==> config.mk <==
export PLATFORM = asap7
export DESIGN_NAME = pc_fetch
export DESIGN_NICKNAME = d
export VERILOG_FILES = /design/src/rtl/a3_cpu_pkg.sv /design/src/rtl/pc_wdog.sv /design/src/rtl/pc_fetch.sv
export SDC_FILE = /design/constraint.sdc
export NUM_CORES = 1
export LEC_CHECK = 0
export BUFFER_PORTS_ARGS = -buffer_cell BUFx2_ASAP7_75t_R
export CAP_MARGIN = 20
export CORE_MARGIN = 2
export CORE_UTILIZATION = 48
export CORNER = BC
export DETAILED_ROUTE_END_ITERATION = 6
export GPL_TIMING_DRIVEN = 0
export MAX_ROUTING_LAYER = M5
export PLACE_DENSITY = 0.91
export REMOVE_ABC_BUFFERS = 1
export SYNTH_ARGS = -nofsm -noshare
export SYNTH_HDL_FRONTEND = slang
export SYNTH_SLANG_ARGS = --single-unit
==> constraint.sdc <==
# times in ps, capacitances in fF
create_clock -name clk -period 230 [get_ports clk]
set_clock_uncertainty 20 [all_clocks]
set_input_delay 11.5 -clock clk [delete_from_list [all_inputs] [get_ports clk]]
set_output_delay 11.5 -clock clk [all_outputs]
set_load 0.5 [all_outputs]
==> src/rtl/a3_cpu_pkg.sv <==
// Shared fetch-path types and control-bus codes for the A3 CPU.
package a3_cpu_pkg;

    localparam int CTL_OP_WIDTH   = 8;
    localparam int CTL_DATA_WIDTH = 64;

    localparam logic [CTL_OP_WIDTH-1:0] CTL_NOP       = 8'h00;
    localparam logic [CTL_OP_WIDTH-1:0] CTL_READ_ADDR = 8'h02;
    localparam logic [CTL_OP_WIDTH-1:0] CTL_ACK       = 8'h01;

    typedef enum logic {
        ISSUE = 1'b0,
        WAIT  = 1'b1
    } pc_state_t;

endpackage

==> src/rtl/pc_wdog.sv <==
// Request timeout counter: clear has priority, counts while enabled, and
// pulses expire on the cycle the count sits at TIMEOUT-1.
module pc_wdog #(
    parameter int TIMEOUT = 16
) (
    input  logic clk,
    input  logic reset,
    input  logic clr,
    input  logic en,
    output logic expire
);

    localparam int CW = (TIMEOUT > 2) ? $clog2(TIMEOUT) : 1;
    localparam logic [CW-1:0] LAST = CW'(TIMEOUT - 1);

    logic [CW-1:0] count_q, count_d;

    assign expire = en && !clr && (count_q == LAST);

    always_comb begin
        count_d = count_q;
        if (clr || expire) begin
            count_d = '0;
        end else if (en) begin
            count_d = count_q + CW'(1);
        end
    end

    always_ff @(posedge clk) begin
        if (reset) begin
            count_q <= '0;
        end else begin
            count_q <= count_d;
        end
    end

endmodule

==> src/rtl/pc_fetch.sv <==
// Handshaked program-counter / instruction-fetch sequencer for the A3 CPU:
// one read request per PC, advance on ack, redirect, stall and timeout retry.
module pc_fetch
    import a3_cpu_pkg::pc_state_t, a3_cpu_pkg::ISSUE, a3_cpu_pkg::WAIT,
           a3_cpu_pkg::CTL_NOP, a3_cpu_pkg::CTL_OP_WIDTH, a3_cpu_pkg::CTL_DATA_WIDTH;
#(
    parameter int                        ADDR_WIDTH    = 17,
    parameter int                        INSN_BYTES    = 4,
    parameter logic [ADDR_WIDTH-1:0]     RESET_VECTOR  = '0,
    parameter logic [CTL_OP_WIDTH-1:0]   CTL_READ_ADDR = a3_cpu_pkg::CTL_READ_ADDR,
    parameter logic [CTL_OP_WIDTH-1:0]   CTL_ACK       = a3_cpu_pkg::CTL_ACK,
    parameter int                        TIMEOUT       = 16
) (
    input  logic                      clk,
    input  logic                      reset,
    input  logic [7:0]                bus_data_in,
    input  logic                      stall,
    input  logic                      redirect_valid,
    input  logic [ADDR_WIDTH-1:0]     redirect_addr,
    output logic [CTL_OP_WIDTH-1:0]   ctl_op_out,
    output logic [CTL_DATA_WIDTH-1:0] ctl_data_out,
    output logic [ADDR_WIDTH-1:0]     pc_out,
    output logic                      fetch_done,
    output logic                      misalign_out,
    output logic                      retry_out
);

    // state | meaning
    // ISSUE | drive a read request for pc_q unless stalled
    // WAIT  | request outstanding; wait for ack, redirect or timeout
    localparam logic [ADDR_WIDTH-1:0] ALIGN_MASK = ADDR_WIDTH'(INSN_BYTES - 1);
    localparam logic [ADDR_WIDTH-1:0] PC_STEP    = ADDR_WIDTH'(INSN_BYTES);

    pc_state_t                 state_q, state_d;
    logic [CTL_OP_WIDTH-1:0]   ctl_op_q, ctl_op_d;
    logic [CTL_DATA_WIDTH-1:0] ctl_data_q, ctl_data_d;
    logic [ADDR_WIDTH-1:0]     pc_q, pc_d;
    logic                      fetch_done_q, fetch_done_d;
    logic                      misalign_q, misalign_d;
    logic                      retry_q, retry_d;
    logic                      ack, wdog_clr, wdog_en, wdog_expire;

    assign ack      = (bus_data_in == CTL_ACK);
    assign wdog_en  = (state_q == WAIT);
    assign wdog_clr = redirect_valid || ack || (state_q == ISSUE);

    pc_wdog #(
        .TIMEOUT (TIMEOUT)
    ) u_wdog (
        .clk    (clk),
        .reset  (reset),
        .clr    (wdog_clr),
        .en     (wdog_en),
        .expire (wdog_expire)
    );

    always_ff @(posedge clk) begin
        if (reset) begin
            state_q <= ISSUE;
        end else begin
            state_q <= state_d;
        end
    end

    always_comb begin
        state_d = state_q;
        if (redirect_valid) begin
            state_d = ISSUE;
        end else begin
            case (state_q)
                ISSUE: if (!stall) state_d = WAIT;
                WAIT:  if (ack || wdog_expire) state_d = ISSUE;
                default: state_d = ISSUE;
            endcase
        end
    end

    // Redirect wins over everything, so a coincident ack is simply dropped.
    always_comb begin
        ctl_op_d     = CTL_NOP;
        ctl_data_d   = ctl_data_q;
        pc_d         = pc_q;
        fetch_done_d = 1'b0;
        misalign_d   = 1'b0;
        retry_d      = 1'b0;
        if (redirect_valid) begin
            pc_d       = redirect_addr & ~ALIGN_MASK;
            misalign_d = |(redirect_addr & ALIGN_MASK);
        end else begin
            case (state_q)
                ISSUE: begin
                    if (!stall) begin
                        ctl_op_d   = CTL_READ_ADDR;
                        ctl_data_d = CTL_DATA_WIDTH'(pc_q);
                    end
                end
                WAIT: begin
                    if (ack) begin
                        pc_d         = pc_q + PC_STEP;
                        fetch_done_d = 1'b1;
                    end else if (wdog_expire) begin
                        retry_d = 1'b1;
                    end
                end
                default: ;
            endcase
        end
    end

    always_ff @(posedge clk) begin
        if (reset) begin
            ctl_op_q     <= CTL_NOP;
            ctl_data_q   <= '0;
            pc_q         <= RESET_VECTOR;
            fetch_done_q <= 1'b0;
            misalign_q   <= 1'b0;
            retry_q      <= 1'b0;
        end else begin
            ctl_op_q     <= ctl_op_d;
            ctl_data_q   <= ctl_data_d;
            pc_q         <= pc_d;
            fetch_done_q <= fetch_done_d;
            misalign_q   <= misalign_d;
            retry_q      <= retry_d;
        end
    end

    assign ctl_op_out   = ctl_op_q;
    assign ctl_data_out = ctl_data_q;
    assign pc_out       = pc_q;
    assign fetch_done   = fetch_done_q;
    assign misalign_out = misalign_q;
    assign retry_out    = retry_q;

endmodule

; ---- Word-level counts from Yosys, hierarchy flattened
; Index checks and enable logic that the tools add are counted.
[classes]
add_sub_neg = 2
multipliers = 0
n_div = 0
order_cmp = 0
eq_ne = 2
shift = 0
n_mux = 9
n_bitwise = 3
reduce_logical = 19
[op_table]
columns = cell, count
row1 = $mux 17, 3
row2 = $add 17x3->17 const B, 1
row3 = $eq 8x1->1 const B, 1
row4 = $reduce_or 2->1, 4
row5 = $reduce_or 3->1, 2
row6 = $add 4x1->4 const B, 1
row7 = $eq 4x4->1 const B, 1
row8 = $logic_or 1x1->1, 4
row9 = $mux 1, 4
row10 = $reduce_and 2->1, 2
row11 = $reduce_bool 2->1, 2
row12 = $reduce_or 4->1, 1
row13 = $not 1->1, 3
row14 = $reduce_and 3->1, 1
row15 = $logic_and 1x1->1, 2
row16 = $mux 2, 1
row17 = $pmux 1 s2, 1
row18 = $logic_not 1->1, 1
[word_totals]
reg_bits = 50
latch_bits = 0
ram_bits = 0
mem_bits_ro = 0
inputBits = 29
output_inout_bits = 92
wordCells = 44
mem_count = 0

; ---- Depth between registers and ports, before layout
; Gate-level depths: netlist of run 1.
[depth]
depth_word = 9
mapped_depth = 7
mapped_depth_nobuf = 5

; ---- Cells and area by module
; From an unflattened synthesis of run 1, not the netlist that was laid out.
[unflattened]
cells_unflattened = 298
hier_area_um2 = 33.986
[modules_own_cells]
columns = module, n_inst, cells_each, area_per_inst_um2, seq_area_each_um2
row1 = pc_fetch, 1, 276, 30.939, 10.206
row2 = pc_wdog, 1, 22, 3.047, 1.166

; ---- Worst setup path before layout of run 1
; No wires, ideal clock.
[synth_path]
path_type = register to register
start = register pc_q[4], in the netlist pc_out[4]
end = register pc_q[16], in the netlist pc_out[16]
setup_ps = 13.9
t_arrival_ps = 179.4
required_time_ps = 196.1
path_slack_ps = 16.7
stages_incl_launch_ff = 6
n_path_buf = 0
synth_period_minus_slack_ps = 213.3
path_cell_list = DFFHQNx1 > OR4x2 > OR3x2 > OR5x1 > OA21x2 > AOI211x1
[synth_between]
elab_chain_cells = 4
[synth_lines]
columns = item, line_no
row1 = from (decl), pc_fetch.sv:37  ; logic [ADDR_WIDTH-1:0] pc_q, pc_d;
row2 = from (signal assigned), pc_fetch.sv:121  ; pc_q <= pc_d;
row3 = $add 17x3->17, pc_fetch.sv:99  ; pc_d = pc_q + PC_STEP;
row4 = $mux 17, pc_fetch.sv:98  ; if (ack) begin
row5 = $mux 17, pc_fetch.sv:90  ; case (state_q)
row6 = $mux 17, pc_fetch.sv:86  ; if (redirect_valid) begin
; Every way passes these cells. The select of a mux whose other input is x is not followed.
; A chain may end at the register's enable or synchronous reset.

; ---- Final worst setup path of run 1
[layout_path]
start = register state_q
end = register pc_q[5], in the netlist pc_out[5]
[layout_between]
elab_chain_cells = 2
[layout_lines]
columns = item, line_no
row1 = from (decl), pc_fetch.sv:34  ; pc_state_t state_q, state_d;
row2 = from (signal assigned), pc_fetch.sv:61  ; state_q <= state_d;
row3 = $reduce_bool 2->1 (no source line), -
row4 = $reduce_and 2->1 (no source line), -
; Every way passes these cells.

==> impl_metrics.yaml, run 1 <==
cells_and_area:
  layout_common_cells: "BUFx2, TIELOx1, INVx1"
  diodes: 0
  fill_cells: 376
  syn_to_final_growth_pct: 24.6
  drive_gt1_frac: 0.483
  layout.nets: 421
  utilization: 0.634
  layout.cells.most_common: "BUFx2"
placement:
  dp_hpwl_microns: 608
  routabilityCongestion: 0.566
  portBuffers: 62
run_status:
  status: "finished clean"
die:
  core_sq_um: 63.8
  die_y_microns: 12.2
  pin_count: 121
  rows: 29
  die-area_sq_um: 150
  die_w_microns: 12.2
  start_util: 0.509
sta:
  max-slew-margin-rel: 0.599
  timing.final.crit_period_ps: 225
  setup_viol: 0
  setup_tns_ps: 0
  worst_slew_pin_slew_ps: 128
  timing.final.crit_share: 0.980
  max_freq_mhz: 4440
  hold_viol_final: 0
  slew_viol_final: 0
  rsz0062_at_grt: "no"
clock_network:
  clkLatencyLatePin_ps: 40
  cts_root_buf: "BUFx2"
  cts_buffer_depth: 2
  cts_tree: "done"
  cts_buffers: 5
  cts.reportedPaths.clkPinSlew_ps: 28
  h-tree-depth: 2
  cts_sinks: 39
setup_path:
  crit_type: "reg2reg"
  critPathCaptureType: "flip-flop"
  crit_required_ps: 249
  startpoint_type: "flip-flop"
  path_max_fanout: 24
  crit_arrival_ps: 245
  r2r-start: "state_q"
  cp-startpoint: "state_q"
synthesis:
  ys_seq_area_frac: 0.350
  synth-seq-cells: 39
  syn_inst: 284
  synth_cell_type_count: 33
  avgSynthCellArea_sq_um: 0.114
  synth_area_sq_um: 32.5
  yosysWarnings: 1
global_routing:
  grt_remaining_overflow: 0
  grt_pass1_vias: 2482
  grt_pass1_wl_mm: 1.20
  grt_start_max_net_pins: 32
  grt_usage: 0.0810
route:
  route.m4.wl_microns: 115
  wl_m2_microns: 249
  avgViaCountPerCell: 5.66
  dr.pass1.iters: 4
  vias: 2551
  highest_layer: "M5"
  drc: 0
  totalWireLength_microns: 798
  drtIter0Drc: 69
  wl_m3_microns: 363
  detail-route-antenna-nets: 0
  post_drt_wl_per_cell_microns: 1.77
pwr:
  p_per_area_nw_per_um2: 13700
  leakage_nw: 23.6
  sequentialPowerShare: 0.511
  switching_share: 0.267
  comb_power_share: 0.200
  power.share.clock: 0.289
  switching_power_uw: 148
  p_int_uw: 405
  irDropWorstVdd_mv: 3.51
min_path:
  min_from: "redirect_addr[8]"
  hp-class: "in2reg"
job:
  maxCapViolations: 0
## path summary, 6_finish.rpt
kind                            end  slack (ps)  cells after the start
hold / removal            pc_out[8]         0.9                      5
setup reg to reg          pc_out[5]           5                      4
hold reg to reg   u_wdog.count_q[0]          27                      1
setup / recovery          pc_out[5]           5                      4
## cell type report
cell class | instances | area (sq um) | area share
clock buffers | 7 | 0.714 | 0.0176
clock inverters | 1 | 0.0729 | 0.00180
inverters | 42 | 1.84 | 0.0454
multi-input cells | 128 | 13.6 | 0.336
flip-flops and latches | 39 | 11.4 | 0.282
well taps | 58 | 1.69 | 0.0418
tie cells | 58 | 2.54 | 0.0627
repair buffers | 118 | 8.65 | 0.214
## synthesized netlist by cell type
cell type	n	area (sq um)
OR4x2	2	0.233
AND4x1	3	0.306
NAND2x1	19	1.66
AO31x2	1	0.233
XNOR2x2	1	0.160
DFFHQNx1	39	11.4
AOI211x1	1	0.175
OR2x2	7	0.612
BUFx3	2	0.175
TIELOx1	1	0.0437
BUFx12f	1	0.262
OR4x1	7	0.714
BUFx6f	1	0.146
OR2x4	1	0.117
OR3x1	8	0.700
OR5x1	2	0.233
OR3x2	2	0.204
XNOR2x1	3	0.525
OAI21x1	8	0.933
OA21x2	11	1.12
BUFx2	70	5.10
OA211x2	23	2.68
AO32x1	1	0.117
NOR3x1	2	0.321
AO21x1	4	0.350
AND3x1	5	0.437
XOR2x2	1	0.160
AND2x2	9	0.787
OR3x4	1	0.131
NOR2x1	3	0.262
AO33x2	1	0.146
INVx1	42	1.84
AOI21x1	2	0.233
## flip-flops by register name, indices dropped and copies added (netlist names)
register,flops
misalign_out,1
ctl_op_out,1
fetch_done,1
pc_out,15
u_wdog.count_q,4
retry_out,1
ctl_data_out,15
state_q,1
## power by group through the flow
stage               sequential, mW  clock [mW]  combinational [mW]
finish                       0.283       0.160               0.111
CTS                          0.283       0.162               0.106
detailed placement           0.293           0              0.0885
global route                 0.284       0.168               0.118
global placement             0.293           0              0.0871
floorplan                    0.291           0              0.0541
## through the flow
step | cells | cell area (sq um) | hold slack (ps) | worst slack, ps | power (mW)
floorplan | 267 | 29.3 | -13.8 | -2.56 | 0.346
global placement | 387 | 35.5 | 5.77 | -45.5 | 0.380
detailed placement | 387 | 35.5 | 5.69 | -50.3 | 0.382
CTS | 447 | 40.1 | 0.662 | 3.34 | 0.551
global route | 451 | 40.5 | 0.612 | 0.101 | 0.570
finish | 451 | 40.5 | 0.918 | 4.63 | 0.553
## cells by family after synthesis
kind of cell    share of synthesized area
compound gates                      0.184
simple gates                        0.207
other cells                       0.00135
flops                               0.350
xor+xnor                           0.0260
buf+inv                             0.231
## critical path, cell delays in order (launching register included)
cell and delay [ps]:
DFFHQNx1 52, OR5x2 71, OR3x1 35, XNOR2x1 17, OA211x2 22
## routing by layer
| layer | global-route usage | vias up |
|---|---|---|
| M1 | - | 1019 |
| M3 | 0.118 | 182 |
| M5 | 0.0327 | 0 |
| M2 | 0.113 | 1280 |
| M6 | - | 0 |
| M7 | - | - |
| M4 | 0.0425 | 70 |
## timing repair
action | CTS | global route
hold buffers | 52 | 1
setup buffers | 0 | 3
endpoints found under the hold margin | 19 | 1
gates resized for setup | 2 | 2
setup endpoints to repair | 13 | 1
Note: power is estimated with default switching activity, not from simulation.
==> run 2: changes to the inputs <==
Settings changed: CAP_MARGIN 20 to unset, CELL_PAD_IN_SITES_DETAIL_PLACEMENT set to 1, CELL_PAD_IN_SITES_GLOBAL_PLACEMENT set to 2, CORE_UTILIZATION 48 to 27, PLACE_DENSITY 0.91 to 0.89.
==> impl_metrics.yaml, run 2 (synthesized netlist as in run 1, its figures left out) <==
run_status:
  status: "finished clean"
route:
  drc: 0
  wl_m2_microns: 355
  vias: 2560
  detail-route-antenna-nets: 0
  wl_m3_microns: 409
  route.m4.wl_microns: 103
  drtIter0Drc: 48
  dr.pass1.iters: 2
  post_drt_wl_per_cell_microns: 1.93
  totalWireLength_microns: 922
  avgViaCountPerCell: 5.37
placement:
  place_area_sq_um: 36.2
  portBuffers: 62
  routabilityCongestion: 0.563
  dp_hpwl_microns: 666
pwr:
  irDropWorstVdd_mv: 3.80
  sequentialPowerShare: 0.515
  switching_share: 0.277
  power.share.clock: 0.280
  power_uw: 550
  switching_power_uw: 152
  comb_power_share: 0.204
  p_int_uw: 398
  leakage_nw: 23.7
  p_per_area_nw_per_um2: 13300
setup_path:
  crit_type: "reg2reg"
  slowest_stage: "DFFHQNx2"
  reg2reg_setup_slack_ps: 8
  crit_required_ps: 242
  critPathCaptureType: "flip-flop"
  path_max_fanout: 8
  crit_arrival_ps: 234
  startpoint_type: "flip-flop"
  critPathMaxStageDelay_ps: 50
  cp_cell_sequence: "OR4x2 -> OR3x2 -> OR5x1 -> OA21x2 -> AOI211x1"
die:
  pin_count: 121
  die-area_sq_um: 224
  die_y_microns: 15.0
  core_sq_um: 118
  die_w_microns: 15.0
  rows: 40
  start_util: 0.276
sta:
  hold_viol_final: 0
  setup_viol: 0
  worst_slew_pin_slew_ps: 138
  max-slew-margin-rel: 0.568
  timing.final.crit_period_ps: 222
  slew_viol_final: 0
  max_freq_mhz: 4510
  timing.final.crit_share: 0.965
  rsz0062_at_grt: "no"
clock_network:
  clkLatencyLatePin_ps: 42
  cts_sinks: 39
  cts_tree: "done"
  cts_buffers: 5
  h-tree-depth: 2
  cts.reportedPaths.clkPinSlew_ps: 20
  cts_buffer_depth: 2
  cts_root_buf: "BUFx4"
cells_and_area:
  layout.cells.most_common: "BUFx2"
  syn_to_final_growth_pct: 27.5
  finalInstanceArea_sq_um: 41.4
  layout.nets: 425
  layout_common_cells: "BUFx2, TIELOx1, INVx1"
  drive_gt1_frac: 0.489
  diodes: 0
global_routing:
  grt_start_max_net_pins: 32
  grt_pass1_wl_mm: 1.35
  grt_usage: 0.0604
  grt_pass1_vias: 2587
  grt_remaining_overflow: 0
min_path:
  hp-class: "in2reg"
job:
  maxCapViolations: 0
==> run 2: layout make-up <==
class                      instances  area [sq um]
timing repair buffer             121          8.86
clock buffer                       6         0.583
tie                               58          2.54
inverter                          42          1.84
sequential                        39          11.4
multi-input combinational        129          13.7
clock inverter                     2         0.146
fill                             781          76.4
tap                               80          2.33
==> run 2: layer usage <==
metal  up-vias  share of wire  track usage
M1        1028              -            -
M2        1315           0.39       0.0907
M3         155           0.44       0.0875
M4          62           0.11       0.0317
M5           0          0.057       0.0184
M6           0              0            -
M7           -              0            -
==> run 2: what timing repair did <==
action | CTS | global route
hold buffers | 56 | 0
pin swaps | 0 | 2
resized for setup | 2 | 3
hold endpoints to repair | 19 | 0
setup buffers | 0 | 3
cloned | 0 | 1
endpoints found under the setup margin | 30 | 3
==> run 2: power groups by stage <==
| stage | clock network, mW | registers (mW) | logic, mW |
|---|---|---|---|
| detailed placement | 0 | 0.293 | 0.0897 |
| global placement | 0 | 0.293 | 0.0890 |
| global route | 0.165 | 0.284 | 0.122 |
| CTS | 0.156 | 0.284 | 0.109 |
| finish | 0.154 | 0.283 | 0.112 |
| floorplan | 0 | 0.291 | 0.0541 |
==> run 2: critical path: cells and delay by family (launching register included) <==
family          cells  cell delay, ps
compound gates      2              24
flops               1              50
simple gates        3             115
==> run 2: path summary, 6_finish.rpt <==
path	startpoint	to	depth (start not counted)
max	pc_out[4]	pc_out[16]	5
min	redirect_addr[16]	pc_out[16]	6
min reg2reg	u_wdog.count_q[0]	u_wdog.count_q[0]	1
max reg2reg	pc_out[4]	pc_out[16]	5
==> run 2: per-stage QoR <==
step                      setup WS (ps)  hold WS, ps  instances  utilization  TNS [ps]
after floorplan                   -2.56        -13.8        267            -     -4.56
after global placement            -61.8         6.47        409        0.307     -1166
after detailed placement          -62.2         6.31        409        0.307     -1217
after CTS                          4.38         1.59        473        0.348         0
after global routing               2.30         2.55        477        0.352         0
final                              8.07         1.48        477        0.352         0
==> run 3: changes to the inputs <==
--- a/config.mk
+++ b/config.mk
@@ -10,12 +10,14 @@
 export CELL_PAD_IN_SITES_GLOBAL_PLACEMENT = 2
 export CORE_MARGIN = 2
-export CORE_UTILIZATION = 27
+export CORE_UTILIZATION = 28
 export CORNER = BC
 export DETAILED_ROUTE_END_ITERATION = 6
 export GPL_TIMING_DRIVEN = 0
 export MAX_ROUTING_LAYER = M5
-export PLACE_DENSITY = 0.89
+export PLACE_DENSITY = 0.91
 export REMOVE_ABC_BUFFERS = 1
 export SYNTH_ARGS = -nofsm -noshare
 export SYNTH_HDL_FRONTEND = slang
+export SYNTH_HIERARCHICAL = 1
+export SYNTH_MINIMUM_KEEP_SIZE = 0
 export SYNTH_SLANG_ARGS = --single-unit
--- a/constraint.sdc
+++ b/constraint.sdc
@@ -4,3 +4,3 @@
 set_input_delay 11.5 -clock clk [delete_from_list [all_inputs] [get_ports clk]]
 set_output_delay 11.5 -clock clk [all_outputs]
-set_load 0.5 [all_outputs]
+set_load 5 [all_outputs]
==> impl_metrics.yaml, run 3 <==
run_status:
  status: "finished clean"
global_routing:
  grt_pass1_vias: 2805
  grt_usage: 0.0637
  grt_remaining_overflow: 0
  grt_pass1_wl_mm: 1.41
  grt_start_max_net_pins: 28
clock_network:
  cts_tree: "done"
  cts.reportedPaths.clkPinSlew_ps: 20
  cts_buffer_depth: 2
  clkLatencyLatePin_ps: 43
  h-tree-depth: 2
  cts_sinks: 39
  cts_root_buf: "BUFx4"
  cts_buffers: 5
setup_path:
  reg2reg_setup_slack_ps: 6
  crit_required_ps: 245
  critPathTopFamily: "simple AND/OR/NAND/NOR gates"
  path_max_fanout: 10
  cp.buffers_inverters: 1
  critPathCaptureType: "flip-flop"
  cp_cell_sequence: "OR3x4 -> OR2x2 -> OR3x1 -> AO21x1 -> AOI21x1 -> BUFx2"
  startpoint_type: "flip-flop"
  slowest_stage: "DFFHQNx1"
  crit_type: "reg2reg"
  crit_arrival_ps: 239
  critPathMaxStageDelay_ps: 62
sta:
  setup_viol: 0
  slew_viol_final: 0
  setup_tns_ps: 0
  worst_slew_pin_slew_ps: 128
  setup_ws_ps: 6.19
  max-slew-margin-rel: 0.602
  whs_ps: 2.30
  timing.final.crit_period_ps: 224
  timing.final.crit_share: 0.973
  max_freq_mhz: 4470
  hold_viol_final: 0
  rsz0062_at_grt: "no"
die:
  core_sq_um: 118
  pin_count: 121
  die_y_microns: 15.0
  die-area_sq_um: 226
  rows: 40
  start_util: 0.287
  die_w_microns: 15.0
pwr:
  p_per_area_nw_per_um2: 15700
  power_uw: 694
  leakage_nw: 25.6
  irDropWorstVdd_mv: 5.69
synthesis:
  synth-seq-cells: 39
  dominantRegCellSynth: "DFFHQNx1"
  synthTopCellsByArea: "DFFHQNx1, BUFx2, OA211x2"
  avgSynthCellArea_sq_um: 0.114
  synth_area_sq_um: 34.0
  yosysWarnings: 33
  async_flop_share: 0
  synth_top_area_frac: 0.335
  yosysTopAreaCell: "DFFHQNx1"
  ys_seq_area_frac: 0.335
  synth.top_cells.by_count: "BUFx2, INVx1, DFFHQNx1"
  yosysMostFrequentCell: "BUFx2"
  syn_inst: 298
  synth_cell_type_count: 36
route:
  post_drt_wl_per_cell_microns: 1.93
  wl_m3_microns: 429
  drc: 0
  detail-route-antenna-nets: 0
  dr.pass1.iters: 4
  drtIter0Drc: 16
  route.m4.wl_microns: 134
  avgViaCountPerCell: 5.52
  vias: 2770
  totalWireLength_microns: 971
  highest_layer: "M5"
  wl_m2_microns: 334
cells_and_area:
  diodes: 0
  finalInstanceArea_sq_um: 44.1
  layout.nets: 450
  area.sequential_sq_um: 11.4
  utilization: 0.373
  layout.cells.most_common: "BUFx2"
  fin_cells: 502
  layout_common_cells: "BUFx2, TIELOx1, INVx1"
  syn_to_final_growth_pct: 29.9
  multi_input_area_sq_um: 15.3
  drive_gt1_frac: 0.474
  fill_cells: 815
min_path:
  hp-class: "in2reg"
placement:
  dp_cells: 426
  place_area_sq_um: 37.8
  place_ws_ps: -9.74
  routabilityCongestion: 0.577
  dp_hpwl_microns: 702
  portBuffers: 62
job:
  maxCapViolations: 0
run 3: worst paths after layout:
kind	start	depth (start not counted)	to
worst max-delay path	pc_out[2]	6	pc_out[6]
worst max register to register	pc_out[2]	6	pc_out[6]
worst min register to register	u_wdog/count_q[2]	1	u_wdog/count_q[2]
worst min-delay path	redirect_addr[4]	5	pc_out[4]
run 3: final cells by class:
class / count / area share
Multi-Input combinational cell: 145 / 0.346
Inverter: 43 / 0.0433
Clock buffer: 8 / 0.0284
Sequential cell: 39 / 0.258
Tap cell: 80 / 0.0529
Tie cell: 58 / 0.0575
Timing Repair Buffer: 129 / 0.213
run 3: cells by family (layout without fill, tap and decap cells):
| group | count (synthesis) | after routing | synth area share |
|---|---|---|---|
| AO/OA/AOI/OAI | 51 | 51 | 0.173 |
| flip-flops | 39 | 39 | 0.335 |
| buffers and inverters | 114 | 180 | 0.218 |
| XOR/XNOR | 4 | 4 | 0.0197 |
| AND/OR/NAND/NOR | 89 | 90 | 0.254 |
| other | 1 | 58 | 0.00129 |
run 3: timing repair:
action / 4_1_cts / 5_1_grt
setup buffers: 0 / 1
endpoints found under the hold margin: 21 / 0
resized for setup: 0 / 2
hold buffers: 66 / 0
endpoints found under the setup margin: 0 / 5
run 3: worst min-delay path, cell delays in order:
cell and delay [ps]:
BUFx2 10, BUFx2 12, BUFx2 12, BUFx2 12
OA211x2 21
run 3: power breakdown:
group | switching, mW | total [mW] | leakage, nW | internal (mW)
clock network | 0.0929 | 0.237 | 1.11 | 0.145
logic | 0.107 | 0.174 | 18.1 | 0.0665
registers | 0.0128 | 0.283 | 6.42 | 0.270
run 3: metal layers:
metal,GRT usage,vias to the layer above
M5,0.0229,0
M3,0.0936,201
M2,0.0875,1389
M7,-,-
M6,-,0
M4,0.0377,72
M1,-,1108
